This run uses the ASAP7 PDK with modified .lib files. The gates' delay, capacitance and power values were changed, so the results differ from those of the original ASAP7. The other PDK files (.lef, .gds, wire RC) are unchanged.

$ cat src/rtl/multi_channel_rom_reader.sv
// multi_channel_rom_reader: N client channels share one dual-port coefficient ROM.
// A round-robin arbiter issues up to two reads per cycle (port A, port B); a tag
// pipeline tracks {valid, channel} per port and steers each word back to its requester.
module multi_channel_rom_reader #(
  parameter int              Width        = 16,
  parameter int              Depth        = 1024,
  parameter int              NumChannels  = 4,
  parameter int              ReadLatency  = 2,   // 1 or 2
  parameter logic [8*16-1:0] DeviceFamily = "Cyclone V",
  parameter logic [8*16-1:0] RamBlockType = "M10K",
  parameter logic [8*32-1:0] MIF_File     = "ROM.mif",
  localparam int AddressWidth = $clog2(Depth),
  localparam int ChW          = (NumChannels > 1) ? $clog2(NumChannels) : 1
) (
  input  logic                                ipClk,
  input  logic                                ipReset,
  input  logic [NumChannels-1:0]              ipValid,
  input  logic [NumChannels*AddressWidth-1:0] ipAddress,
  output logic [NumChannels-1:0]              opReady,
  output logic [NumChannels-1:0]              opValid,
  output logic [NumChannels*Width-1:0]        opData
);

  // Behavioural stand-in for the MIF image: word a = {~a[7:0], a[7:0]}, word 5 = 0xBEEF.
  function automatic logic [Width-1:0] rom_word(input logic [AddressWidth-1:0] a);
    logic [7:0]  lo;
    logic [15:0] w;
    lo = 8'(a);
    w  = {~lo, lo};
    if (a == AddressWidth'(5)) w = 16'hBEEF;
    return Width'(w);
  endfunction

  // Primitive attributes only matter to the vendor RAM; keep them referenced.
  logic unused_params;
  assign unused_params = ^{DeviceFamily, RamBlockType, MIF_File};

  logic [NumChannels-1:0][AddressWidth-1:0] addr_v;
  assign addr_v = ipAddress;

  logic [ChW-1:0]          ptr_q, ptr_nxt, last_ch, scan_idx;
  logic                    gnt_vld  [2];
  logic [ChW-1:0]          gnt_ch   [2];
  logic [AddressWidth-1:0] gnt_addr [2];
  logic                    tag_vld  [2];
  logic [ChW-1:0]          tag_ch   [2];
  logic [Width-1:0]        rom_q    [2];

  // Round-robin scan from ptr_q: first valid channel -> port A, second -> port B
  always_comb begin
    gnt_vld[0]  = 1'b0;
    gnt_vld[1]  = 1'b0;
    gnt_ch[0]   = '0;
    gnt_ch[1]   = '0;
    scan_idx    = '0;
    for (int k = 0; k < NumChannels; k++) begin
      scan_idx = ChW'((int'(ptr_q) + k) % NumChannels);
      if (ipValid[scan_idx] && !ipReset) begin
        if (!gnt_vld[0]) begin
          gnt_vld[0] = 1'b1;
          gnt_ch[0]  = scan_idx;
        end else if (!gnt_vld[1]) begin
          gnt_vld[1] = 1'b1;
          gnt_ch[1]  = scan_idx;
        end
      end
    end
    // Idle ports present address 0 (port B always idle with a single channel)
    gnt_addr[0] = gnt_vld[0] ? addr_v[gnt_ch[0]] : '0;
    gnt_addr[1] = gnt_vld[1] ? addr_v[gnt_ch[1]] : '0;
  end

  assign last_ch = gnt_vld[1] ? gnt_ch[1] : gnt_ch[0];
  assign ptr_nxt = (last_ch == ChW'(NumChannels - 1)) ? '0 : last_ch + 1'b1;

  // Pointer moves past the last granted channel; holds when nothing is granted
  always_ff @(posedge ipClk) begin
    if (ipReset)         ptr_q <= '0;
    else if (gnt_vld[0]) ptr_q <= ptr_nxt;
  end

  for (genvar p = 0; p < 2; p++) begin : g_port
    logic [AddressWidth-1:0]         addr_q;
    logic [Width-1:0]                q_q;
    logic [ReadLatency-1:0]          vld_pipe;
    logic [ReadLatency-1:0][ChW-1:0] ch_pipe;

    // ROM port: optional address register, then registered read (q lands with the last tag stage)
    always_ff @(posedge ipClk) begin
      addr_q <= gnt_addr[p];
      q_q    <= rom_word((ReadLatency == 1) ? gnt_addr[p] : addr_q);
    end

    // Tag shift register; reset drops every in-flight read
    always_ff @(posedge ipClk) begin
      if (ipReset) begin
        vld_pipe <= '0;
      end else begin
        for (int s = ReadLatency - 1; s > 0; s--) vld_pipe[s] <= vld_pipe[s-1];
        vld_pipe[0] <= gnt_vld[p];
      end
      for (int s = ReadLatency - 1; s > 0; s--) ch_pipe[s] <= ch_pipe[s-1];
      ch_pipe[0] <= gnt_ch[p];
    end

    assign tag_vld[p] = vld_pipe[ReadLatency-1];
    assign tag_ch[p]  = ch_pipe[ReadLatency-1];
    assign rom_q[p]   = q_q;
  end

  for (genvar c = 0; c < NumChannels; c++) begin : g_ch
    logic             hit_a, hit_b;
    logic [Width-1:0] data_q, data_nxt;

    assign opReady[c] = (gnt_vld[0] && gnt_ch[0] == ChW'(c)) ||
                        (gnt_vld[1] && gnt_ch[1] == ChW'(c));
    // Ports never carry the same channel together, so at most one hit per channel
    assign hit_a      = tag_vld[0] && tag_ch[0] == ChW'(c) && !ipReset;
    assign hit_b      = tag_vld[1] && tag_ch[1] == ChW'(c) && !ipReset;
    assign opValid[c] = hit_a || hit_b;
    assign data_nxt   = hit_a ? rom_q[0] : (hit_b ? rom_q[1] : data_q);
    assign opData[c*Width +: Width] = data_nxt;

    // Hold the last response word between responses
    always_ff @(posedge ipClk) begin
      if (ipReset) data_q <= '0;
      else         data_q <= data_nxt;
    end
  end

endmodule
$ cat config.mk
export PLATFORM = asap7
export DESIGN_NAME = multi_channel_rom_reader
export DESIGN_NICKNAME = d
export VERILOG_FILES = /design/src/rtl/multi_channel_rom_reader.sv
export SDC_FILE = /design/constraint.sdc
export NUM_CORES = 1
export LEC_CHECK = 0
export ABC_CLOCK_PERIOD_IN_PS = 579
export BUFFER_PORTS_ARGS = -buffer_cell BUFx2_ASAP7_75t_R
export CAP_MARGIN = 20
export CORE_MARGIN = 1
export CORE_UTILIZATION = 55
export CORNER = TC
export CTS_CLUSTER_SIZE = 8
export DETAILED_ROUTE_END_ITERATION = 10
export GPL_ROUTABILITY_DRIVEN = 0
export HOLD_SLACK_MARGIN = 5.0
export MAX_ROUTING_LAYER = M5
export PLACE_DENSITY = 0.84
export SLEW_MARGIN = 20
export SYNTH_ARGS = -nofsm -noshare
export SYNTH_HDL_FRONTEND = slang
export SYNTH_SLANG_ARGS = --single-unit
export TC_NLDM_LIB_FILES = /design/modified/asap7sc7p5t_AO_RVT_TT_nldm_211120.lib /design/modified/asap7sc7p5t_INVBUF_RVT_TT_nldm_220122.lib /design/modified/asap7sc7p5t_OA_RVT_TT_nldm_211120.lib /design/modified/asap7sc7p5t_SIMPLE_RVT_TT_nldm_211120.lib /design/modified/asap7sc7p5t_SEQ_RVT_TT_nldm_220123.lib
$ cat constraint.sdc
# times in ps, capacitances in fF
create_clock -name ipClk -period 579 [get_ports ipClk]
set_clock_uncertainty 10 [all_clocks]
set_input_delay 115.8 -clock ipClk [delete_from_list [all_inputs] [get_ports ipClk]]
set_output_delay 115.8 -clock ipClk [all_outputs]
set_load 3 [all_outputs]
$ cat asap7_excerpts/config.mk
# Excerpt of asap7/config.mk
# The design's config.mk overrides what is set with ?=.
export DONT_USE_CELLS          = *x1p*_ASAP7* *xp*_ASAP7*
export DONT_USE_CELLS          += SDF* ICG*
export IO_PLACER_H             ?= M4
export IO_PLACER_V             ?= M5
export MIN_ROUTING_LAYER       ?= M2
export MIN_CLK_ROUTING_LAYER   ?= M4
export MAX_ROUTING_LAYER       ?= M7
$ cat asap7_excerpts/tech.lef
# Excerpt of asap7/lef/asap7_tech_1x_201209.lef
LAYER M2
  TYPE ROUTING ;
  DIRECTION HORIZONTAL ;
  WIDTH 0.018 ;
  PITCH 0.045 0.036 ;
END M2
LAYER M3
  TYPE ROUTING ;
  DIRECTION VERTICAL ;
  PITCH 0.036 ;
  WIDTH 0.018 ;
END M3
LAYER M4
  TYPE ROUTING ;
  DIRECTION HORIZONTAL ;
  PITCH 0.048 ;
  WIDTH 0.024 ;
END M4
LAYER M5
  TYPE ROUTING ;
  DIRECTION VERTICAL ;
  PITCH 0.048 ;
  WIDTH 0.024 ;
END M5
LAYER M6
  TYPE ROUTING ;
  DIRECTION HORIZONTAL ;
  PITCH 0.064 ;
  WIDTH 0.032 ;
END M6
LAYER M7
  TYPE ROUTING ;
  DIRECTION VERTICAL ;
  PITCH 0.064 ;
  WIDTH 0.032 ;
  TYPE ROUTING ;
  DIRECTION VERTICAL ;
END M7
# Excerpt of asap7/lef/asap7sc7p5t_28_R_1x_220121a.lef
SITE asap7sc7p5t
  CLASS CORE ;
  SIZE 0.054 BY 0.270 ;
END asap7sc7p5t
$ cat asap7_excerpts/setRC.tcl
# Excerpt of asap7/setRC.tcl
# kohm/um and fF/um, for estimates until the routed wires are extracted.
set_layer_rc -layer M2 -resistance 4.62311E-02 -capacitance 1.84542E-01
set_layer_rc -layer M3 -resistance 3.63251E-02 -capacitance 1.53955E-01
set_layer_rc -layer M4 -resistance 2.03083E-02 -capacitance 1.89434E-01
set_layer_rc -layer M5 -resistance 1.93005E-02 -capacitance 1.71593E-01
set_layer_rc -layer M6 -resistance 1.18619E-02 -capacitance 1.76146E-01
set_layer_rc -layer M7 -resistance 1.25311E-02 -capacitance 1.47030E-01
set_wire_rc -signal -resistance 3.23151E-02 -capacitance 1.73323E-01
set_wire_rc -clock -resistance 5.13971E-02 -capacitance 1.44549E-01
$ cat asap7_excerpts/modified/cells.lib
/* modified .lib (not the original values) */
/* Excerpt of the modified library that the flow read. Cells: for some kinds of gate, the type with
   the most total area after synthesis (run 1). It also covers part of the worst setup path after
   synthesis (run 1). Delay tables are given for some arcs of that path, cut to the rows and columns
   near its slews and loads. Where several tables fit an arc's edges, the slowest sets its delay;
   tables that set no delay on this path are left out. The other tables are samples, cut to their
   first index points. All files have the units and conditions of the first. Everything else is left
   out. */
/* /design/modified/asap7sc7p5t_AO_RVT_TT_nldm_211120.lib (modified) */
library (asap7sc7p5t_AO_RVT_TT_nldm_211120) {
  delay_model : table_lookup;
  capacitive_load_unit (1,ff);
  leakage_power_unit : "1pW";
  time_unit : "1ps";
  voltage_unit : "1V";
  nom_voltage : 0.7;
  lu_table_template (delay_template_7x7_x1) {
    variable_1 : input_net_transition;
    variable_2 : total_output_net_capacitance;
  }
  cell (AO21x1_ASAP7_75t_R) {
    area : 0.08748;
    leakage_power () {
      value : 208.693;
    }
    pin (Y) {
      direction : output;
      function : "(A1 * A2) + (B)";
      max_capacitance : 46.08;
    }
    pin (A1) {
      direction : input;
      capacitance : 0.405898;
      rise_capacitance : 0.405898;
      fall_capacitance : 0.39966;
    }
    pin (A2) {
      direction : input;
      capacitance : 0.416115;
      rise_capacitance : 0.416115;
      fall_capacitance : 0.415815;
    }
    pin (B) {
      direction : input;
      capacitance : 0.416638;
      rise_capacitance : 0.412092;
      fall_capacitance : 0.416638;
    }
  }
  cell (AO33x2_ASAP7_75t_R) {
    area : 0.1458;
    pin (Y) {
      direction : output;
      function : "(A1 * A2 * A3) + (B1 * B2 * B3)";
      max_capacitance : 92.16;
      timing () {
        related_pin : "A2";
        timing_sense : positive_unate;
        timing_type : combinational;
        when : "(A1 * A3 * B1 * B2 * !B3)";
        cell_fall (delay_template_7x7_x1) {
          index_1 ("5, 10, 20");
          index_2 ("1.44, 2.88, 5.76");
          values ( \
            "30.3687, 33.5696, 38.6433", \
            "31.4746, 34.6818, 39.7365", \
            "33.4874, 36.6814, 41.757" \
          );
        }
      }
    }
    pin (A1) {
      direction : input;
      capacitance : 0.359662;
      rise_capacitance : 0.356101;
      fall_capacitance : 0.359662;
    }
    pin (A2) {
      direction : input;
      capacitance : 0.313145;
      rise_capacitance : 0.313145;
      fall_capacitance : 0.311001;
    }
    pin (A3) {
      direction : input;
      capacitance : 0.33738;
      rise_capacitance : 0.33738;
      fall_capacitance : 0.33488;
    }
    pin (B1) {
      direction : input;
      capacitance : 0.383576;
      rise_capacitance : 0.383306;
      fall_capacitance : 0.383576;
    }
    pin (B2) {
      direction : input;
      capacitance : 0.341558;
      rise_capacitance : 0.341558;
      fall_capacitance : 0.336388;
    }
    pin (B3) {
      direction : input;
      capacitance : 0.356995;
      rise_capacitance : 0.356995;
      fall_capacitance : 0.351326;
    }
  }
  cell (AOI21x1_ASAP7_75t_R) {
    area : 0.11664;
    pin (Y) {
      direction : output;
      function : "(!A1 * !B) + (!A2 * !B)";
      max_capacitance : 23.04;
      timing () {
        related_pin : "B";
        timing_sense : negative_unate;
        timing_type : combinational;
        when : "(A1 * !A2)";
        cell_rise (delay_template_7x7_x1) {
          index_1 ("5, 10");
          index_2 ("5.76, 11.52, 23.04");
          values ( \
            "22.8444, 39.7969, 73.6389", \
            "24.0361, 41.0088, 74.8098" \
          );
        }
      }
    }
    pin (A1) {
      direction : input;
      capacitance : 0.81214;
      rise_capacitance : 0.802146;
      fall_capacitance : 0.81214;
    }
    pin (A2) {
      direction : input;
      capacitance : 0.703201;
      rise_capacitance : 0.703201;
      fall_capacitance : 0.702599;
    }
    pin (B) {
      direction : input;
      capacitance : 0.82809;
      rise_capacitance : 0.82809;
      fall_capacitance : 0.826652;
    }
  }
}
/* /design/modified/asap7sc7p5t_INVBUF_RVT_TT_nldm_220122.lib (modified) */
library (asap7sc7p5t_INVBUF_RVT_TT_nldm_211120) {
  lu_table_template (delay_template_7x7_x1) {
    variable_1 : input_net_transition;
    variable_2 : total_output_net_capacitance;
  }
  power_lut_template (power_template_7x7_x1) {
    variable_1 : input_transition_time;
    variable_2 : total_output_net_capacitance;
  }
  cell (BUFx2_ASAP7_75t_R) {
    area : 0.0729;
    leakage_power () {
      value : 200.546;
    }
    pin (Y) {
      direction : output;
      function : "A";
      max_capacitance : 92.16;
      internal_power () {
        related_pin : "A";
        rise_power (power_template_7x7_x1) {
          index_1 ("5, 10, 20");
          index_2 ("1.44, 2.88, 5.76");
          values ( \
            "0.172055, 0.180283, 0.187713", \
            "0.168447, 0.175991, 0.184405", \
            "0.160935, 0.165752, 0.171154" \
          );
        }
      }
    }
    pin (A) {
      direction : input;
      capacitance : 0.448794;
      rise_capacitance : 0.448794;
      fall_capacitance : 0.448753;
    }
  }
  cell (BUFx4f_ASAP7_75t_R) {
    area : 0.11664;
    pin (Y) {
      direction : output;
      function : "A";
      max_capacitance : 184.32;
      timing () {
        related_pin : "A";
        timing_sense : positive_unate;
        timing_type : combinational;
        cell_rise (delay_template_7x7_x1) {
          index_1 ("5, 10");
          index_2 ("2.88, 5.76, 11.52");
          values ( \
            "15.6291, 18.7341, 24.4736", \
            "17.2336, 20.3934, 26.1396" \
          );
        }
      }
    }
    pin (A) {
      direction : input;
      capacitance : 0.84352;
      rise_capacitance : 0.84352;
      fall_capacitance : 0.84315;
    }
  }
  cell (INVx1_ASAP7_75t_R) {
    area : 0.04374;
    leakage_power () {
      value : 139.664;
    }
    pin (Y) {
      direction : output;
      function : "!A";
      max_capacitance : 46.08;
      timing () {
        related_pin : "A";
        timing_sense : negative_unate;
        timing_type : combinational;
        cell_rise (delay_template_7x7_x1) {
          index_1 ("5, 10");
          index_2 ("0.72, 1.44, 2.88");
          values ( \
            "6.42365, 9.15236, 14.4852", \
            "8.0904, 10.8028, 16.101" \
          );
        }
      }
    }
    pin (A) {
      direction : input;
      capacitance : 0.52074;
      rise_capacitance : 0.52074;
      fall_capacitance : 0.520503;
    }
  }
}
/* /design/modified/asap7sc7p5t_OA_RVT_TT_nldm_211120.lib (modified) */
library (asap7sc7p5t_OA_RVT_TT_nldm_211120) {
  lu_table_template (delay_template_7x7_x1) {
    variable_1 : input_net_transition;
    variable_2 : total_output_net_capacitance;
  }
  cell (OA211x2_ASAP7_75t_R) {
    area : 0.11664;
    pin (Y) {
      direction : output;
      function : "(A1 * B * C) + (A2 * B * C)";
      max_capacitance : 92.16;
      timing () {
        related_pin : "C";
        timing_sense : positive_unate;
        timing_type : combinational;
        when : "(A1 * A2 * B)";
        cell_fall (delay_template_7x7_x1) {
          index_1 ("20, 40");
          index_2 ("1.44, 2.88");
          values ( \
            "28.2097, 30.9393", \
            "33.3486, 36.0742" \
          );
        }
      }
    }
    pin (A1) {
      direction : input;
      capacitance : 0.473449;
      rise_capacitance : 0.468629;
      fall_capacitance : 0.473449;
    }
    pin (A2) {
      direction : input;
      capacitance : 0.501401;
      rise_capacitance : 0.501151;
      fall_capacitance : 0.501401;
    }
    pin (B) {
      direction : input;
      capacitance : 0.381998;
      rise_capacitance : 0.381998;
      fall_capacitance : 0.375923;
    }
    pin (C) {
      direction : input;
      capacitance : 0.39232;
      rise_capacitance : 0.39232;
      fall_capacitance : 0.38398;
    }
  }
  cell (OAI21x1_ASAP7_75t_R) {
    area : 0.11664;
    leakage_power () {
      value : 289.976;
    }
    pin (Y) {
      direction : output;
      function : "(!A1 * !A2) + (!B)";
      max_capacitance : 46.08;
    }
    pin (A1) {
      direction : input;
      capacitance : 1.07903;
      rise_capacitance : 1.07903;
      fall_capacitance : 1.06414;
    }
    pin (A2) {
      direction : input;
      capacitance : 0.923922;
      rise_capacitance : 0.923922;
      fall_capacitance : 0.923849;
    }
    pin (B) {
      direction : input;
      capacitance : 1.21317;
      rise_capacitance : 1.21109;
      fall_capacitance : 1.21317;
    }
  }
}
/* /design/modified/asap7sc7p5t_SIMPLE_RVT_TT_nldm_211120.lib (modified) */
library (asap7sc7p5t_SIMPLE_RVT_TT_nldm_211120) {
  lu_table_template (delay_template_7x7_x1) {
    variable_1 : input_net_transition;
    variable_2 : total_output_net_capacitance;
  }
  power_lut_template (power_template_7x7_x1) {
    variable_1 : input_transition_time;
    variable_2 : total_output_net_capacitance;
  }
  cell (AND2x2_ASAP7_75t_R) {
    area : 0.08748;
    leakage_power () {
      value : 281.598;
    }
    pin (Y) {
      direction : output;
      function : "(A * B)";
      max_capacitance : 92.16;
      internal_power () {
        related_pin : "B";
        rise_power (power_template_7x7_x1) {
          index_1 ("5, 10, 20");
          index_2 ("1.44, 2.88");
          values ( \
            "0.201362, 0.210478", \
            "0.197472, 0.206488", \
            "0.190466, 0.195699" \
          );
        }
      }
    }
    pin (A) {
      direction : input;
      capacitance : 0.425327;
      rise_capacitance : 0.425327;
      fall_capacitance : 0.413691;
    }
    pin (B) {
      direction : input;
      capacitance : 0.463163;
      rise_capacitance : 0.462902;
      fall_capacitance : 0.463163;
    }
  }
  cell (AND5x1_ASAP7_75t_R) {
    area : 0.11664;
    pin (Y) {
      direction : output;
      function : "(A * B * C * D * E)";
      max_capacitance : 368.64;
      timing () {
        related_pin : "C";
        timing_sense : positive_unate;
        timing_type : combinational;
        cell_rise (delay_template_7x7_x1) {
          index_1 ("20, 40, 80, 160");
          index_2 ("5.76, 11.52");
          values ( \
            "58.9866, 81.3455", \
            "62.4119, 84.7917", \
            "68.3458, 90.8897", \
            "76.9603, 99.7129" \
          );
        }
      }
    }
    pin (A) {
      direction : input;
      capacitance : 0.4536;
      rise_capacitance : 0.451918;
      fall_capacitance : 0.4536;
    }
    pin (B) {
      direction : input;
      capacitance : 0.411543;
      rise_capacitance : 0.411543;
      fall_capacitance : 0.402142;
    }
    pin (C) {
      direction : input;
      capacitance : 0.410726;
      rise_capacitance : 0.410726;
      fall_capacitance : 0.4003;
    }
    pin (D) {
      direction : input;
      capacitance : 0.411992;
      rise_capacitance : 0.411992;
      fall_capacitance : 0.400635;
    }
    pin (E) {
      direction : input;
      capacitance : 0.444421;
      rise_capacitance : 0.444421;
      fall_capacitance : 0.432181;
    }
  }
  cell (MAJx2_ASAP7_75t_R) {
    area : 0.13122;
    leakage_power () {
      value : 530.931;
    }
    pin (Y) {
      direction : output;
      function : "(A * B) + (A * C) + (B * C)";
      max_capacitance : 92.16;
      timing () {
        related_pin : "A";
        timing_sense : positive_unate;
        timing_type : combinational;
        cell_rise (delay_template_7x7_x1) {
          index_1 ("5, 10");
          index_2 ("1.44, 2.88, 5.76");
          values ( \
            "20.9342, 24.649, 30.9563", \
            "22.3593, 26.0666, 32.3736" \
          );
        }
      }
    }
    pin (A) {
      direction : input;
      capacitance : 0.555785;
      rise_capacitance : 0.555446;
      fall_capacitance : 0.555785;
    }
    pin (B) {
      direction : input;
      capacitance : 1.04877;
      rise_capacitance : 1.04046;
      fall_capacitance : 1.04877;
    }
    pin (C) {
      direction : input;
      capacitance : 0.891879;
      rise_capacitance : 0.891879;
      fall_capacitance : 0.891106;
    }
  }
  cell (NAND2x1_ASAP7_75t_R) {
    area : 0.08748;
    leakage_power () {
      value : 144.152;
    }
    pin (Y) {
      direction : output;
      function : "(!A) + (!B)";
      max_capacitance : 46.08;
      timing () {
        related_pin : "A";
        timing_sense : negative_unate;
        timing_type : combinational;
        cell_rise (delay_template_7x7_x1) {
          index_1 ("5, 10");
          index_2 ("0.72, 1.44");
          values ( \
            "7.1602, 9.2055", \
            "8.34382, 10.4563" \
          );
        }
      }
    }
    pin (A) {
      direction : input;
      capacitance : 1.01989;
      rise_capacitance : 1.01989;
      fall_capacitance : 0.98259;
    }
    pin (B) {
      direction : input;
      capacitance : 1.02004;
      rise_capacitance : 1.01851;
      fall_capacitance : 1.02004;
    }
  }
  cell (NOR2x1_ASAP7_75t_R) {
    area : 0.08748;
    leakage_power () {
      value : 107.502;
    }
    pin (Y) {
      direction : output;
      function : "(!A * !B)";
      max_capacitance : 46.08;
      timing () {
        related_pin : "B";
        timing_sense : negative_unate;
        timing_type : combinational;
        cell_fall (delay_template_7x7_x1) {
          index_1 ("5, 10, 20, 40");
          index_2 ("1.44, 2.88, 5.76, 11.52");
          values ( \
            "10.3313, 15.2941, 25.0399, 44.4952", \
            "12.0034, 17.1026, 26.8098, 46.3156", \
            "15.4275, 20.6617, 30.471, 49.9397", \
            "20.3574, 27.2525, 37.8496, 57.2711" \
          );
        }
      }
    }
    pin (A) {
      direction : input;
      capacitance : 0.971319;
      rise_capacitance : 0.934831;
      fall_capacitance : 0.971319;
    }
    pin (B) {
      direction : input;
      capacitance : 0.986665;
      rise_capacitance : 0.986665;
      fall_capacitance : 0.984269;
    }
  }
  cell (NOR3x1_ASAP7_75t_R) {
    area : 0.16038;
    pin (Y) {
      direction : output;
      function : "(!A * !B * !C)";
      max_capacitance : 46.08;
      timing () {
        related_pin : "C";
        timing_sense : negative_unate;
        timing_type : combinational;
        cell_fall (delay_template_7x7_x1) {
          index_1 ("10, 20");
          index_2 ("1.44, 2.88, 5.76");
          values ( \
            "16.6485, 21.8668, 31.8859", \
            "20.2572, 25.3796, 35.3891" \
          );
        }
      }
    }
    pin (A) {
      direction : input;
      capacitance : 1.27636;
      rise_capacitance : 1.27636;
      fall_capacitance : 1.27338;
    }
    pin (B) {
      direction : input;
      capacitance : 1.23986;
      rise_capacitance : 1.19016;
      fall_capacitance : 1.23986;
    }
    pin (C) {
      direction : input;
      capacitance : 1.19814;
      rise_capacitance : 1.14319;
      fall_capacitance : 1.19814;
    }
  }
  cell (OR3x1_ASAP7_75t_R) {
    area : 0.08748;
    leakage_power () {
      value : 234.124;
    }
    pin (Y) {
      direction : output;
      function : "(A) + (B) + (C)";
      max_capacitance : 46.08;
      timing () {
        related_pin : "A";
        timing_sense : positive_unate;
        timing_type : combinational;
        cell_rise (delay_template_7x7_x1) {
          index_1 ("5, 10, 20");
          index_2 ("0.72, 1.44, 2.88");
          values ( \
            "13.9699, 17.1832, 23.2897", \
            "15.7294, 18.9366, 25.0528", \
            "18.7482, 21.9632, 28.086" \
          );
        }
      }
    }
    pin (A) {
      direction : input;
      capacitance : 0.526443;
      rise_capacitance : 0.526443;
      fall_capacitance : 0.524577;
    }
    pin (B) {
      direction : input;
      capacitance : 0.492225;
      rise_capacitance : 0.482151;
      fall_capacitance : 0.492225;
    }
    pin (C) {
      direction : input;
      capacitance : 0.49248;
      rise_capacitance : 0.481466;
      fall_capacitance : 0.49248;
    }
  }
  cell (XNOR2x1_ASAP7_75t_R) {
    area : 0.17496;
    leakage_power () {
      value : 571.576;
    }
    pin (Y) {
      direction : output;
      function : "(A * B) + (!A * !B)";
      max_capacitance : 46.08;
      timing () {
        related_pin : "A";
        timing_sense : positive_unate;
        timing_type : combinational;
        when : "B";
        cell_rise (delay_template_7x7_x1) {
          index_1 ("5, 10, 20");
          index_2 ("0.72, 1.44");
          values ( \
            "19.2509, 21.4211", \
            "20.6846, 22.7593", \
            "23.8111, 25.8754" \
          );
        }
      }
    }
    pin (A) {
      direction : input;
      capacitance : 1.53476;
      rise_capacitance : 1.50122;
      fall_capacitance : 1.53476;
    }
    pin (B) {
      direction : input;
      capacitance : 1.53151;
      rise_capacitance : 1.52049;
      fall_capacitance : 1.53151;
    }
  }
}
/* /design/modified/asap7sc7p5t_SEQ_RVT_TT_nldm_220123.lib (modified) */
library (asap7sc7p5t_SEQ_RVT_TT_nldm_220123) {
  lu_table_template (delay_template_7x7) {
    variable_1 : input_net_transition;
    variable_2 : total_output_net_capacitance;
  }
  power_lut_template (passive_power_template_7x1) {
    variable_1 : input_transition_time;
  }
  cell (DFFHQNx1_ASAP7_75t_R) {
    area : 0.2916;
    leakage_power () {
      value : 438.798;
    }
    pin (QN) {
      direction : output;
      function : "IQN";
      max_capacitance : 46.08;
      timing () {
        related_pin : "CLK";
        timing_sense : non_unate;
        timing_type : rising_edge;
        cell_rise (delay_template_7x7) {
          index_1 ("5, 10, 20");
          index_2 ("0.72, 1.44, 2.88");
          values ( \
            "39.3839, 43.4771, 50.1437", \
            "40.8335, 44.9313, 51.5994", \
            "43.5705, 47.6695, 54.3367" \
          );
        }
      }
    }
    pin (CLK) {
      direction : input;
      capacitance : 0.531704;
      rise_capacitance : 0.531403;
      fall_capacitance : 0.531704;
      internal_power () {
        when : "(!D * !QN)";
        fall_power (passive_power_template_7x1) {
          index_1 ("5, 10, 20");
          values ( \
            "1.00995, 1.00391, 0.993531" \
          );
        }
      }
    }
    pin (D) {
      direction : input;
      capacitance : 0.625881;
      rise_capacitance : 0.625881;
      fall_capacitance : 0.622391;
    }
    ff (IQN,IQNN) {
      clocked_on : "CLK";
      next_state : "!D";
    }
  }
}
(results with the modified .lib)
After elaboration in Yosys (flattened, before gate mapping) --
Index checks and enable logic that the tools add are counted.
Word-level totals: register bits 130, latch bits 0, bits in writable memories 0, ROM bits 0, bits of input ports 46, output and inout bits 72, word-level logic and storage cells 124, memories kept 0
Cells by class: $add $sub $neg 4, $mul 0, div/mod/pow operators 0, magnitude comparators 6, eq/ne operators 15, shifts and indexed selects 0, multiplexer cells 41, bitwise gates (word level) 2, reduce and logical (&&, ||, !) cells 41
Operators with widths (count):
- $mux 16 | 8
- $bmux 10 s2 | 2
- $logic_and 1x1->1 | 28
- $mux 2 | 14
- $eq 10x3->1 const B | 2
- $mux 10 | 2
- $eq 2x2->1 const B | 9
- $lt 2x3->1 const B | 6
- $not 8->8 | 2
- $mux 4 | 3
- $bmux 1 s2 | 4
- $eq 2x1->1 const B | 4
- $logic_not 2->1 | 4
- $logic_or 1x1->1 | 8
- $mux 1 | 8
- $add 2x1->2 const B | 2
- $add 2x2->2 const B | 2
- $logic_not 1->1 | 1

Logic depth before layout (Yosys ltp) --
Gate-level depths: netlist (run 1).
depth in word-level cells 15, depth in mapped cells 12, gate-level depth less buffers 9

Worst setup path before layout (run 1) --
No wires, ideal clock.
path type input to output, from input ipReset, to output opReady[0], arrival 365.6 ps, data required time 453.2 ps, path slack 87.6 ps, stages 9, buffers on the path 3, cell sequence BUFx4f NOR2x1 OA211x2 AOI21x1 AND5x1 NOR3x1 BUFx2 AO33x2 BUFx2
Between the ends: cells in the longest elaborated chain, start to end 14, elaborated cells between the ends (all ways) 29, those cells by class 19 x mux; 10 x reduce/logical
Ends and longest elaborated chain:
- from (decl) | RTL line 16 | input logic ipReset,
- $logic_not 1->1 (*) | RTL line 58 | if (ipValid[scan_idx] && !ipReset) begin
- $logic_and 1x1->1 | RTL line 58
- $mux 1 | RTL line 58
- $mux 2 / $mux 1 (equally long branches) | RTL line 59 | if (!gnt_vld[0]) begin
- $mux 4 / $mux 2 (equally long branches) | RTL line 58
- $mux 2 | RTL line 62 | end else if (!gnt_vld[1]) begin
- $mux 2 | RTL line 59
- $mux 4 | RTL line 58
- $mux 2 | RTL line 62
- $mux 2 | RTL line 59
- $mux 4 | RTL line 58
- $logic_not 2->1 | RTL line 116 | (gnt_vld[1] && gnt_ch[1] == ChW'(c));
- $logic_and 1x1->1 | RTL line 116
- $logic_or 1x1->1 (*) | RTL line 115 | assign opReady[c] = (gnt_vld[0] && gnt_ch[0] == ChW'(c)) ||
- to (decl) | RTL line 19 | output logic [NumChannels-1:0] opReady,
Every way passes the cells marked *; elsewhere a longest branch is shown, timed or not.

Worst setup path after layout (run 1) --
from register ptr_q[0], to output opReady[1]
Between the ends: cells in the longest elaborated chain, start to end 15, elaborated cells between the ends (all ways) 39, those cells by class 3 x add/sub; 2 x eq/ne; 27 x mux; 7 x reduce/logical
Ends and longest elaborated chain:
- from (decl) | RTL line 41 | logic [ChW-1:0] ptr_q, ptr_nxt, last_ch, scan_idx;
- from (signal assigned) | RTL line 79 | else if (gnt_vld[0]) ptr_q <= ptr_nxt;
- parallel branches: the longest is 14 deep, another holds $add 2x1->2
- $logic_or 1x1->1 (*) | RTL line 115
Mark *: on every way between the ends. The select of a mux whose other input is x is not followed.

Cells and area after synthesis (run 1), for the excerpt's cell types --
Instances and area:
- DFFHQNx1 | count 130, area of all instances 37.908 um2
- AND2x2 | count 240, area of all instances 20.995 um2
- BUFx2 | count 73, area of all instances 5.322 um2
- AO21x1 | count 60, area of all instances 5.249 um2
- OR3x1 | count 54, area of all instances 4.724 um2
- AOI21x1 | count 35, area of all instances 4.082 um2
- OAI21x1 | count 34, area of all instances 3.966 um2
- OA211x2 | count 27, area of all instances 3.149 um2
- NOR2x1 | count 24, area of all instances 2.100 um2
- NAND2x1 | count 21, area of all instances 1.837 um2
- INVx1 | count 23, area of all instances 1.006 um2
- NOR3x1 | count 3, area of all instances 0.481 um2
- AND5x1 | count 2, area of all instances 0.233 um2
- XNOR2x1 | count 1, area of all instances 0.175 um2
- AO33x2 | count 1, area of all instances 0.146 um2
- MAJx2 | count 1, area of all instances 0.131 um2
- BUFx4f | count 1, area of all instances 0.117 um2
- other types (17) | count 56, area of all instances 6.284 um2
- all cells | count 786, area of all instances 97.905 um2

Cell delays on the worst setup path before layout (run 1) --
No wires, ideal clock.
Start of the path: path type input to output, arrival at the input port 115.8 ps
Arc by arc:
- BUFx4f | timing arc A to Y, edges rise to rise, input transition 0.0 ps, fanout 7, load capacitance 4.64 fF, arc delay 15.9 ps
- NOR2x1 | timing arc B to Y, edges rise to fall, input transition 13.6 ps, fanout 6, load capacitance 2.90 fF, arc delay 18.5 ps
- OA211x2 | timing arc C to Y, edges fall to fall, input transition 26.3 ps, fanout 2, load capacitance 1.24 fF, arc delay 29.5 ps
- AOI21x1 | timing arc B to Y, edges fall to rise, input transition 10.0 ps, fanout 8, load capacitance 6.16 fF, arc delay 25.2 ps
- AND5x1 | timing arc C to Y, edges rise to rise, input transition 45.0 ps, fanout 1, load capacitance 1.14 fF, arc delay 45.2 ps
- NOR3x1 | timing arc C to Y, edges rise to fall, input transition 19.6 ps, fanout 6, load capacitance 3.85 fF, arc delay 28.6 ps
- BUFx2 | timing arc A to Y, edges fall to fall, input transition 38.5 ps, fanout 10, load capacitance 4.38 fF, arc delay 33.9 ps
- AO33x2 | timing arc A2 to Y, edges fall to fall, input transition 18.8 ps, fanout 1, load capacitance 0.45 fF, arc delay 31.1 ps
- BUFx2 | timing arc A to Y, edges fall to fall, input transition 9.2 ps, fanout 1, load capacitance 3.00 fF, arc delay 22.0 ps
At the end point: arrival 365.6 ps, data required time 453.2 ps, path slack 87.6 ps

(results with the modified .lib)
==> impl_metrics.tcl, run 1 <==
set metrics [dict create \
    synth_cells 786 \
    layout_min_cycle_time_ps 550 \
    core_area_um2 176 \
    r2r-start "ptr_q[1]" \
    ys_ff_latch 130 \
    max_freq_mhz 1820 \
    synth_compound_area_frac 0.195 \
    whs_ps 22.5 \
    rows 49 \
    p_clk_frac 0.208 \
    required_ps 453 \
    p_comb_frac 0.308 \
    first_pass_iters 4 \
    ys_seq_area_frac 0.387 \
    endpoint_kind "primary output" \
    setup_tns_ps 0 \
    worst_setup_path_start_kind "flop" \
    setup_slack_ps 29.3 \
    crit_fanout 17 \
    drt-initial-drc-count 116 \
    syn-num-nets 832 \
    synth_comb_area_leader "simple AND/OR/NAND/NOR gates" \
    internal_power_w 0.00127 \
    ys_types 34 \
    grt_overflow 0 \
    post-place-ws_ps 63.8 \
    dieArea_um2 235 \
    avgSynthCellArea_um2 0.125 \
    setup_viol 0 \
    seq_power_share 0.484 \
    grt_pass1_wl_mm 3.17 \
    slew_viol_final 0 \
    drv_cap 0 \
    via_per_inst 7.11 \
    place_hpwl_mm 1.46 \
    reg2reg_to "g_port[0].addr_q[9]" \
    max-slew-margin-rel 0.394 \
    via_count 6809 \
    clk_latency_ps 74 \
    io_pins 118 \
    critPathArrivalTime_ps 424 \
    rr_worst_depth 9 \
    min_to "g_port[0].q_q[8]" \
    drive_above_1_share 0.511 \
    p_sw_frac 0.256 \
    yosys.area_share.adder 0.00134 \
    cts_tree "built" \
    syn_to_final_growth_pct 12.7 \
    diodes 0 \
    postCtsSetupBuffers 0 \
    routed_wirelength_mm 2.05 \
    grt_pass1_vias 6418 \
    multiInputGateArea_um2 52.4 \
    seqCellArea_um2 37.9 \
    fp.dieW_um 15.3 \
    clockRootBuffer "BUFx4" \
    worstMarginPinSlew_ps 194 \
    hold_viol 0 \
    p_switching_w 0.000437 \
    cts.sinks 130 \
    yosysWarnings 1 \
    rsz0062_at_grt "no" \
    wire_per_inst_um 2.14 \
    start_util 0.557 \
    grt_use_total 0.140 \
    crit_type "reg2out" \
    portBuffers 117 \
    fillers 877 \
    outcome "finished clean" \
    hold_depth 0 \
    synth_simple_gate_area_frac 0.335 \
    fin_crit_sh 0.949 \
    syn_area_um2 97.9 \
    hold_class "reg2reg" \
    cts_buffer_depth 2 \
    h-tree-depth 4 \
    path_clk_slew_ps 13 \
    layout.nets 892 \
    drc 0 \
    powerDensity_mw_per_mm2 15500 \
    grt_max_degree 68 \
    cts_buffers 17 \
    reg2reg_slack_ps 195 \
    ir_worst_vdd_mv 3.75 \
    die_h_um 15.3 \
    leakagePower_nw 207 \
    ant_nets 0 \
    synth-xor-area-share 0.00343 \
    min_from "g_port[0].addr_q[0]" \
]
[per-layer routing]
metal  up-vias  GRT usage  routed length, µm
M1        2698          -                  -
M6           0          -                  0
M5           0     0.0269                 55
M3         452      0.216               1000
M4          72     0.0327                191
M2        3587      0.250                800
M7           -          -                  0
[cell type report]
class,instances,area share
repair buffers,123,0.0821
clock inverters,5,0.00357
clock buffers,27,0.0593
multi-input cells,548,0.475
inverters,26,0.0107
well taps,98,0.0259
flip-flops and latches,130,0.344
[sequential cells by signal (all words and copies together) (netlist names)]
name / count
g_ch.data_q: 64
g_port.vld_pipe: 4
ptr_q: 2
g_port.addr_q: 20
g_port.q_q: 32
g_port.ch_pipe: 8
[timing repair]
item,CTS,global route
gates resized for setup,0,1
hold buffers,0,0
setup endpoints to repair,0,3
endpoints found under the hold margin,0,0
[power groups by stage]
| stage | sequential (W) | combinational [W] | clock, W |
|---|---|---|---|
| floorplan | 0.000806 | 0.000491 | 0 |
| global placement | 0.000839 | 0.000521 | 0 |
| detailed placement | 0.000840 | 0.000524 | 0 |
| CTS | 0.000825 | 0.000526 | 0.000357 |
| global route | 0.000830 | 0.000548 | 0.000365 |
| finish | 0.000827 | 0.000526 | 0.000356 |
[worst max-delay path by stage]
| stage | start | endpoint | slack [ps] |
|---|---|---|---|
| 3_3_place_gp | ipReset | opReady[0] | 67 |
| 5_1_grt | ptr_q[1] | opReady[0] | 14 |
| 3_5_place_dp | ipReset | opReady[0] | 64 |
| 6_report | ptr_q[0] | opReady[1] | 29 |
| 4_1_cts | ptr_q[0] | opReady[1] | 13 |
| 2_1_floorplan | ipReset | opReady[0] | 88 |
[stage by stage]
stage / cell area (µm²) / instances / utilization / total power, W
floorplan: 97.9 / 786 / - / 0.00130
global placement: 103 / 925 / 0.588 / 0.00136
detailed placement: 103 / 925 / 0.588 / 0.00136
CTS: 110 / 957 / 0.628 / 0.00171
global route: 110 / 957 / 0.628 / 0.00174
finish: 110 / 957 / 0.628 / 0.00171
[cell usage after synthesis]
cell | count | area (µm²)
AND2x2 | 240 | 21.0
DFFHQNx1 | 130 | 37.9
BUFx2 | 73 | 5.32
AO21x1 | 60 | 5.25
OR3x1 | 54 | 4.72
AOI21x1 | 35 | 4.08
OAI21x1 | 34 | 3.97
OA211x2 | 27 | 3.15
NOR2x1 | 24 | 2.10
INVx1 | 23 | 1.01
NAND2x1 | 21 | 1.84
AND3x1 | 8 | 0.700
OR2x2 | 6 | 0.525
OR4x1 | 6 | 0.612
AND4x1 | 5 | 0.510
AO22x1 | 5 | 0.656
BUFx6f | 5 | 0.729
OA21x2 | 4 | 0.408
AOI211x1 | 3 | 0.525
BUFx3 | 3 | 0.262
INVx2 | 3 | 0.175
NOR3x1 | 3 | 0.481
AND5x1 | 2 | 0.233
AOI22x1 | 2 | 0.292
AO221x1 | 1 | 0.146
AO32x1 | 1 | 0.117
AO33x2 | 1 | 0.146
AOI221x1 | 1 | 0.204
BUFx4f | 1 | 0.117
MAJx2 | 1 | 0.131
OAI22x1 | 1 | 0.146
OR5x1 | 1 | 0.117
XNOR2x1 | 1 | 0.175
XNOR2x2 | 1 | 0.160
[cell usage in the layout, fill, tap and decap left out, types with 23 or more instances in the layout]
master,count
INVx1,23
OA211x2,27
OAI21x1,34
NOR2x1,24
AND2x2,240
AOI21x1,35
AO21x1,60
OR3x1,54
DFFHQNx1,129
BUFx2,117
[critical path, stage by stage, from the launching register on]
cell	delay, ps
DFFHQNx2	77
AND2x2	33
AO21x1	30
OR5x1	60
NOR2x1	18
OAI22x1	24
INVx1	49
AO22x1	30
BUFx2	23
[kinds of logic (layout without fill, tap and decap cells)]
family | after synthesis | in the layout
adder cells (fa/ha/maj) | 1 | 1
flip-flops | 130 | 130
XOR/XNOR | 2 | 2
AND/OR/NAND/NOR | 370 | 370
buffers and inverters | 108 | 181
AO/OA/AOI/OAI | 175 | 175
Note: power is estimated with default switching activity, not from simulation.
==> inputs of run 2 (changes only) <==
--- a/config.mk
+++ b/config.mk
@@ -7,5 +7,5 @@
 export LEC_CHECK = 0
 export ABC_CLOCK_PERIOD_IN_PS = 579
-export BUFFER_PORTS_ARGS = -buffer_cell BUFx2_ASAP7_75t_R
+export BUFFER_PORTS_ARGS = -buffer_cell BUFx3_ASAP7_75t_R
 export CAP_MARGIN = 20
 export CORE_MARGIN = 1
@@ -23,2 +23,3 @@
 export SYNTH_SLANG_ARGS = --single-unit
 export TC_NLDM_LIB_FILES = /design/modified/asap7sc7p5t_AO_RVT_TT_nldm_211120.lib /design/modified/asap7sc7p5t_INVBUF_RVT_TT_nldm_220122.lib /design/modified/asap7sc7p5t_OA_RVT_TT_nldm_211120.lib /design/modified/asap7sc7p5t_SIMPLE_RVT_TT_nldm_211120.lib /design/modified/asap7sc7p5t_SEQ_RVT_TT_nldm_220123.lib
+export TNS_END_PERCENT = 30
==> constraint.sdc (replaced) <==
# times in ps, capacitances in fF
create_clock -name ipClk -period 579 [get_ports ipClk]
set_clock_uncertainty 10 [all_clocks]
set_input_delay 86.85 -clock ipClk [delete_from_list [all_inputs] [get_ports ipClk]]
set_output_delay 86.85 -clock ipClk [all_outputs]
set_load 3 [all_outputs]
(results with the modified .lib)
==> impl_metrics.tcl, run 2 (synthesis results as in run 1) <==
set metrics [dict create \
    endpoint_kind "primary output" \
    final_common_cell "AND2x2" \
    fp.dieW_um 15.3 \
    worstMarginPinSlew_ps 202 \
    wl_m4_um 190 \
    grt_pass1_vias 6230 \
    cp_cell_sequence "INVx2, AO21x1, OR5x1, AOI211x1, NOR3x1, BUFx3, INVx2, AO22x1, BUFx3" \
    drt-initial-drc-count 174 \
    ir_worst_vdd_mv 3.76 \
    start_util 0.557 \
    io_pins 118 \
    hold_viol 0 \
    final_area_um2 110 \
    cts_resized 0 \
    portBuffers 117 \
    cts.sinks 130 \
    post_dp_cell_area_um2 105 \
    critPathArrivalTime_ps 450 \
    crit_type "reg2out" \
    grt_overflow 0 \
    cpMaxStageDelayCell "DFFHQNx1" \
    worst_setup_path_start_kind "flop" \
    max_freq_mhz 1830 \
    wl_m3_um 993 \
    slew_viol_final 0 \
    powerDensity_mw_per_mm2 14900 \
    ant_nets 0 \
    grt_pass1_wl_mm 3.18 \
    cp_top_family "buffers and inverters" \
    most-common-layout-cells "AND2x2 (240), DFFHQNx1 (130), BUFx3 (120), AO21x1 (60), OR3x1 (54)" \
    place_hpwl_mm 1.44 \
    setup_tns_ps 0 \
    max-slew-margin-rel 0.370 \
    crit_fanout 24 \
    postCtsSetupBuffers 0 \
    worstSetupStartpoint "ptr_q[0]" \
    setup_viol 0 \
    drc 0 \
    required_ps 482 \
    largest_register_ffs 64 \
    post-route-util 0.628 \
    crit_cells 9 \
    drv_cap 0 \
    hold_class "reg2reg" \
    via_per_inst 7.04 \
    diodes 0 \
    wire_per_inst_um 2.13 \
    crit_end "opReady[3]" \
    finalPower_w 0.00165 \
    path_clk_slew_ps 13 \
    largestRegisters "g_ch.data_q (64), g_port.q_q (32), g_port.addr_q (20)" \
    rsz0062_at_grt "no" \
    rows 49 \
    reg2reg_to "g_port[1].addr_q[3]" \
    clockRootBuffer "BUFx4" \
    layout_min_cycle_time_ps 547 \
    critical_path.max_stage_delay_ps 88 \
    via_count 6718 \
    core_area_um2 176 \
    first_pass_iters 4 \
    clk_latency_ps 76 \
    drive_above_1_share 0.507 \
    grt_use_total 0.141 \
    syn_to_final_growth_pct 12.7 \
    reg2reg_slack_ps 159 \
    layout.nets 890 \
    top_register "g_ch.data_q" \
    grt_max_degree 68 \
    ctsHoldBuffers 0 \
    die_h_um 15.3 \
    dieArea_um2 235 \
    critical_path_buf_inv_count 4 \
    rr_worst_depth 9 \
    wl_m2_um 792 \
    leakagePower_nw 210 \
    fin_crit_sh 0.945 \
    cts_buffers 17 \
    r2r-start "ptr_q[0]" \
    outcome "finished clean" \
    cts_tree "built" \
    cts_buffer_depth 2 \
    h-tree-depth 4 \
    routed_wirelength_mm 2.03 \
]
## run 2: changes by cell type in the layout (fill, tap and decap cells not counted)
cell | previous run | this run
INVx5 | 1 | 0
BUFx2 | 117 | 0
BUFx24 | 6 | 0
INVx3 | 4 | 5
DFFHQNx2 | 1 | 0
AOI211x1 | 3 | 4
BUFx3 | 6 | 120
DFFHQNx1 | 129 | 130
BUFx10 | 17 | 22
## run 2: worst min path at each step
| stage | cells past startpoint | from | slack, ps | end |
|---|---|---|---|---|
| after global routing | 0 | g_port[0].addr_q[0] | 19 | g_port[0].q_q[8] |
| after detailed placement | 0 | g_port[1].addr_q[0] | 23 | g_port[1].q_q[8] |
| after global placement | 0 | g_port[0].addr_q[0] | 22 | g_port[0].q_q[8] |
| after floorplan | 1 | g_port[0].ch_pipe[0] | 25 | g_port[0].ch_pipe[2] |
| final | 0 | g_port[0].addr_q[0] | 19 | g_port[0].q_q[8] |
| after CTS | 0 | g_port[0].addr_q[0] | 20 | g_port[0].q_q[8] |
## run 2: area by class of cell
type	count	area, µm²
Sequential cell	130	37.9
Timing Repair Buffer	120	10.5
Multi-Input combinational cell	549	52.6
Inverter	26	1.18
Clock buffer	26	4.94
Tap cell	98	2.86
Fill cell	891	65.4
Clock inverter	5	0.365
## run 2: metal layers
layer | vias to the layer above | part of all wire | GRT usage
M3 | 433 | 0.49 | 0.217
M2 | 3521 | 0.39 | 0.253
M4 | 67 | 0.093 | 0.0302
M6 | 0 | 0 | -
M5 | 0 | 0.028 | 0.0294
M1 | 2697 | - | -
M7 | - | 0 | -
## run 2: where the power goes
group          switching (W)  internal, W  total, W
combinational       0.000238     0.000303  0.000541
sequential         0.0000865     0.000738  0.000824
clock               0.000105     0.000178  0.000283
## run 2: stage by stage
step | worst slack, ps | hold WS [ps] | instances
4_1_cts | 35.1 | 19.5 | 954
5_1_grt | 10.3 | 18.7 | 954
6_report | 31.9 | 18.5 | 954
3_5_place_dp | 44.2 | 22.6 | 922
3_3_place_gp | 47.7 | 22.4 | 922
2_1_floorplan | 146 | 25.4 | 786
==> inputs of run 3 (changes only) <==
Settings changed: ABC_CLOCK_PERIOD_IN_PS 579 to 520.
Clock period 579 ps to 520 ps, I/O delays scaled along.
(results with the modified .lib)
==> impl_metrics.tcl, run 3 (synthesis results as in run 1) <==
set metrics [dict create \
    ctsHoldBuffers 0 \
    crit_cells 9 \
    max-slew-margin-rel 0.376 \
    wl_m3_um 951 \
    fin_cells 955 \
    h-tree-depth 4 \
    crit_fanout 16 \
    crit_end "opReady[1]" \
    reg2reg_to "g_port[0].addr_q[4]" \
    seq_power_share 0.487 \
    required_ps 432 \
    crit_type "reg2out" \
    reg2reg_slack_ps 135 \
    clockRootBuffer "BUFx4" \
    drc 0 \
    r2r-start "ptr_q[1]" \
    p_clk_frac 0.190 \
    cts_tree "built" \
    via_count 6721 \
    setup_viol 0 \
    critPathArrivalTime_ps 411 \
    wl_m2_um 783 \
    critical_path.max_stage_delay_ps 71 \
    rr_worst_depth 9 \
    portBuffers 117 \
    drt-initial-drc-count 175 \
    grt_pass1_wl_mm 3.09 \
    cts_buffer_depth 2 \
    core_area_um2 176 \
    hold_class "reg2reg" \
    first_pass_iters 4 \
    syn_to_final_growth_pct 14.0 \
    internal_power_w 0.00140 \
    fillers 899 \
    diodes 0 \
    wl_m4_um 206 \
    final_common_cell "AND2x2" \
    p_switching_w 0.000482 \
    layout.nets 892 \
    routed_wirelength_mm 1.99 \
    cp_cell_sequence "NOR2x1, OA211x2, AOI21x1, AND4x1, AOI21x1, OA21x2, INVx1, AO22x1, BUFx3" \
    critical_path_buf_inv_count 2 \
    cp_top_family "compound AO/OA/AOI/OAI gates" \
    drive_above_1_share 0.509 \
    postCtsSetupBuffers 0 \
    fin_crit_sh 0.960 \
    top_register "g_ch.data_q" \
    rows 49 \
    post-route-util 0.635 \
    via_per_inst 7.04 \
    p_comb_frac 0.323 \
    clk_latency_ps 75 \
    cts_resized 0 \
    largestRegisters "g_ch.data_q (64), g_port.q_q (32), g_port.addr_q (20)" \
    worstSetupStartpoint "ptr_q[1]" \
    hold_viol 0 \
    grt_overflow 0 \
    dp_cells 925 \
    dieArea_um2 235 \
    most-common-layout-cells "AND2x2 (240), DFFHQNx1 (130), BUFx3 (123), AO21x1 (60), OR3x1 (54)" \
    worstMarginPinSlew_ps 200 \
    path_clk_slew_ps 15 \
    start_util 0.557 \
    place_hpwl_mm 1.46 \
    rsz0062_at_grt "no" \
    endpoint_kind "primary output" \
    grt_max_degree 68 \
    outcome "finished clean" \
    ir_worst_vdd_mv 5.93 \
    worst_setup_path_start_kind "flop" \
    slew_viol_final 0 \
    ant_nets 0 \
    cts_buffers 17 \
    largest_register_ffs 64 \
    setup_tns_ps 0 \
    cts.sinks 130 \
    p_sw_frac 0.257 \
    crit_path_frequent_cell "AOI21x1" \
    die_h_um 15.3 \
    fp.dieW_um 15.3 \
    grt_pass1_vias 6208 \
    cpMaxStageDelayCell "DFFHQNx1" \
    layout_min_cycle_time_ps 499 \
    wire_per_inst_um 2.09 \
    io_pins 118 \
    grt_use_total 0.137 \
    powerDensity_mw_per_mm2 16800 \
    leakagePower_nw 213 \
    max_freq_mhz 2000 \
    drv_cap 0 \
]
[run 3: changes by cell type in the layout (fill, tap and decap cells not counted), sizes merged]
cell	previous run	this run
CKINVDC	0	2
AOI211	4	3
BUF	146	147
INV	31	30
[run 3: through the flow]
step | setup WS (ps) | hold WS, ps | area, µm² | total power (W)
2_1_floorplan | 104 | 25.4 | 97.9 | 0.00144
3_3_place_gp | 77.7 | 22.4 | 105 | 0.00153
3_5_place_dp | 73.1 | 22.6 | 105 | 0.00154
4_1_cts | 24.9 | 19.4 | 112 | 0.00188
5_1_grt | 0.0509 | 19.4 | 112 | 0.00192
6_report | 20.6 | 19.4 | 112 | 0.00188
[run 3: power by group through the flow]
stage               clock network, W  logic [W]  registers, W
finish                      0.000357   0.000606      0.000914
global placement                   0   0.000604      0.000930
detailed placement                 0   0.000606      0.000931
floorplan                          0   0.000547      0.000898
global route                0.000367   0.000632      0.000918
CTS                         0.000358   0.000608      0.000913
[run 3: worst min path at each step]
| stage | to | cells past startpoint | from |
|---|---|---|---|
| 2_1_floorplan | g_port[0].ch_pipe[2] | 1 | g_port[0].ch_pipe[0] |
| 3_3_place_gp | g_port[0].q_q[8] | 0 | g_port[0].addr_q[0] |
| 3_5_place_dp | g_port[1].q_q[8] | 0 | g_port[1].addr_q[0] |
| 4_1_cts | g_port[1].q_q[8] | 0 | g_port[1].addr_q[0] |
| 5_1_grt | g_port[1].vld_pipe[1] | 2 | ipReset |
| 6_report | g_port[1].q_q[8] | 0 | g_port[1].addr_q[0] |
[run 3: cell type report]
type,count,area [µm²],area share
Inverter,26,1.18,0.0106
Tap cell,98,2.86,0.0256
Clock buffer,24,5.55,0.0498
Clock inverter,6,0.962,0.00862
Sequential cell,130,37.9,0.340
Timing Repair Buffer,123,10.8,0.0964
Multi-Input combinational cell,548,52.4,0.469
[run 3: routing by layer]
layer  track usage  up-vias  share of wire
M7               -        -              0
M6               -        0              0
M5          0.0248        0          0.026
M4          0.0331       57           0.10
M3           0.206      434           0.48
M2           0.249     3534           0.39
M1               -     2696              -
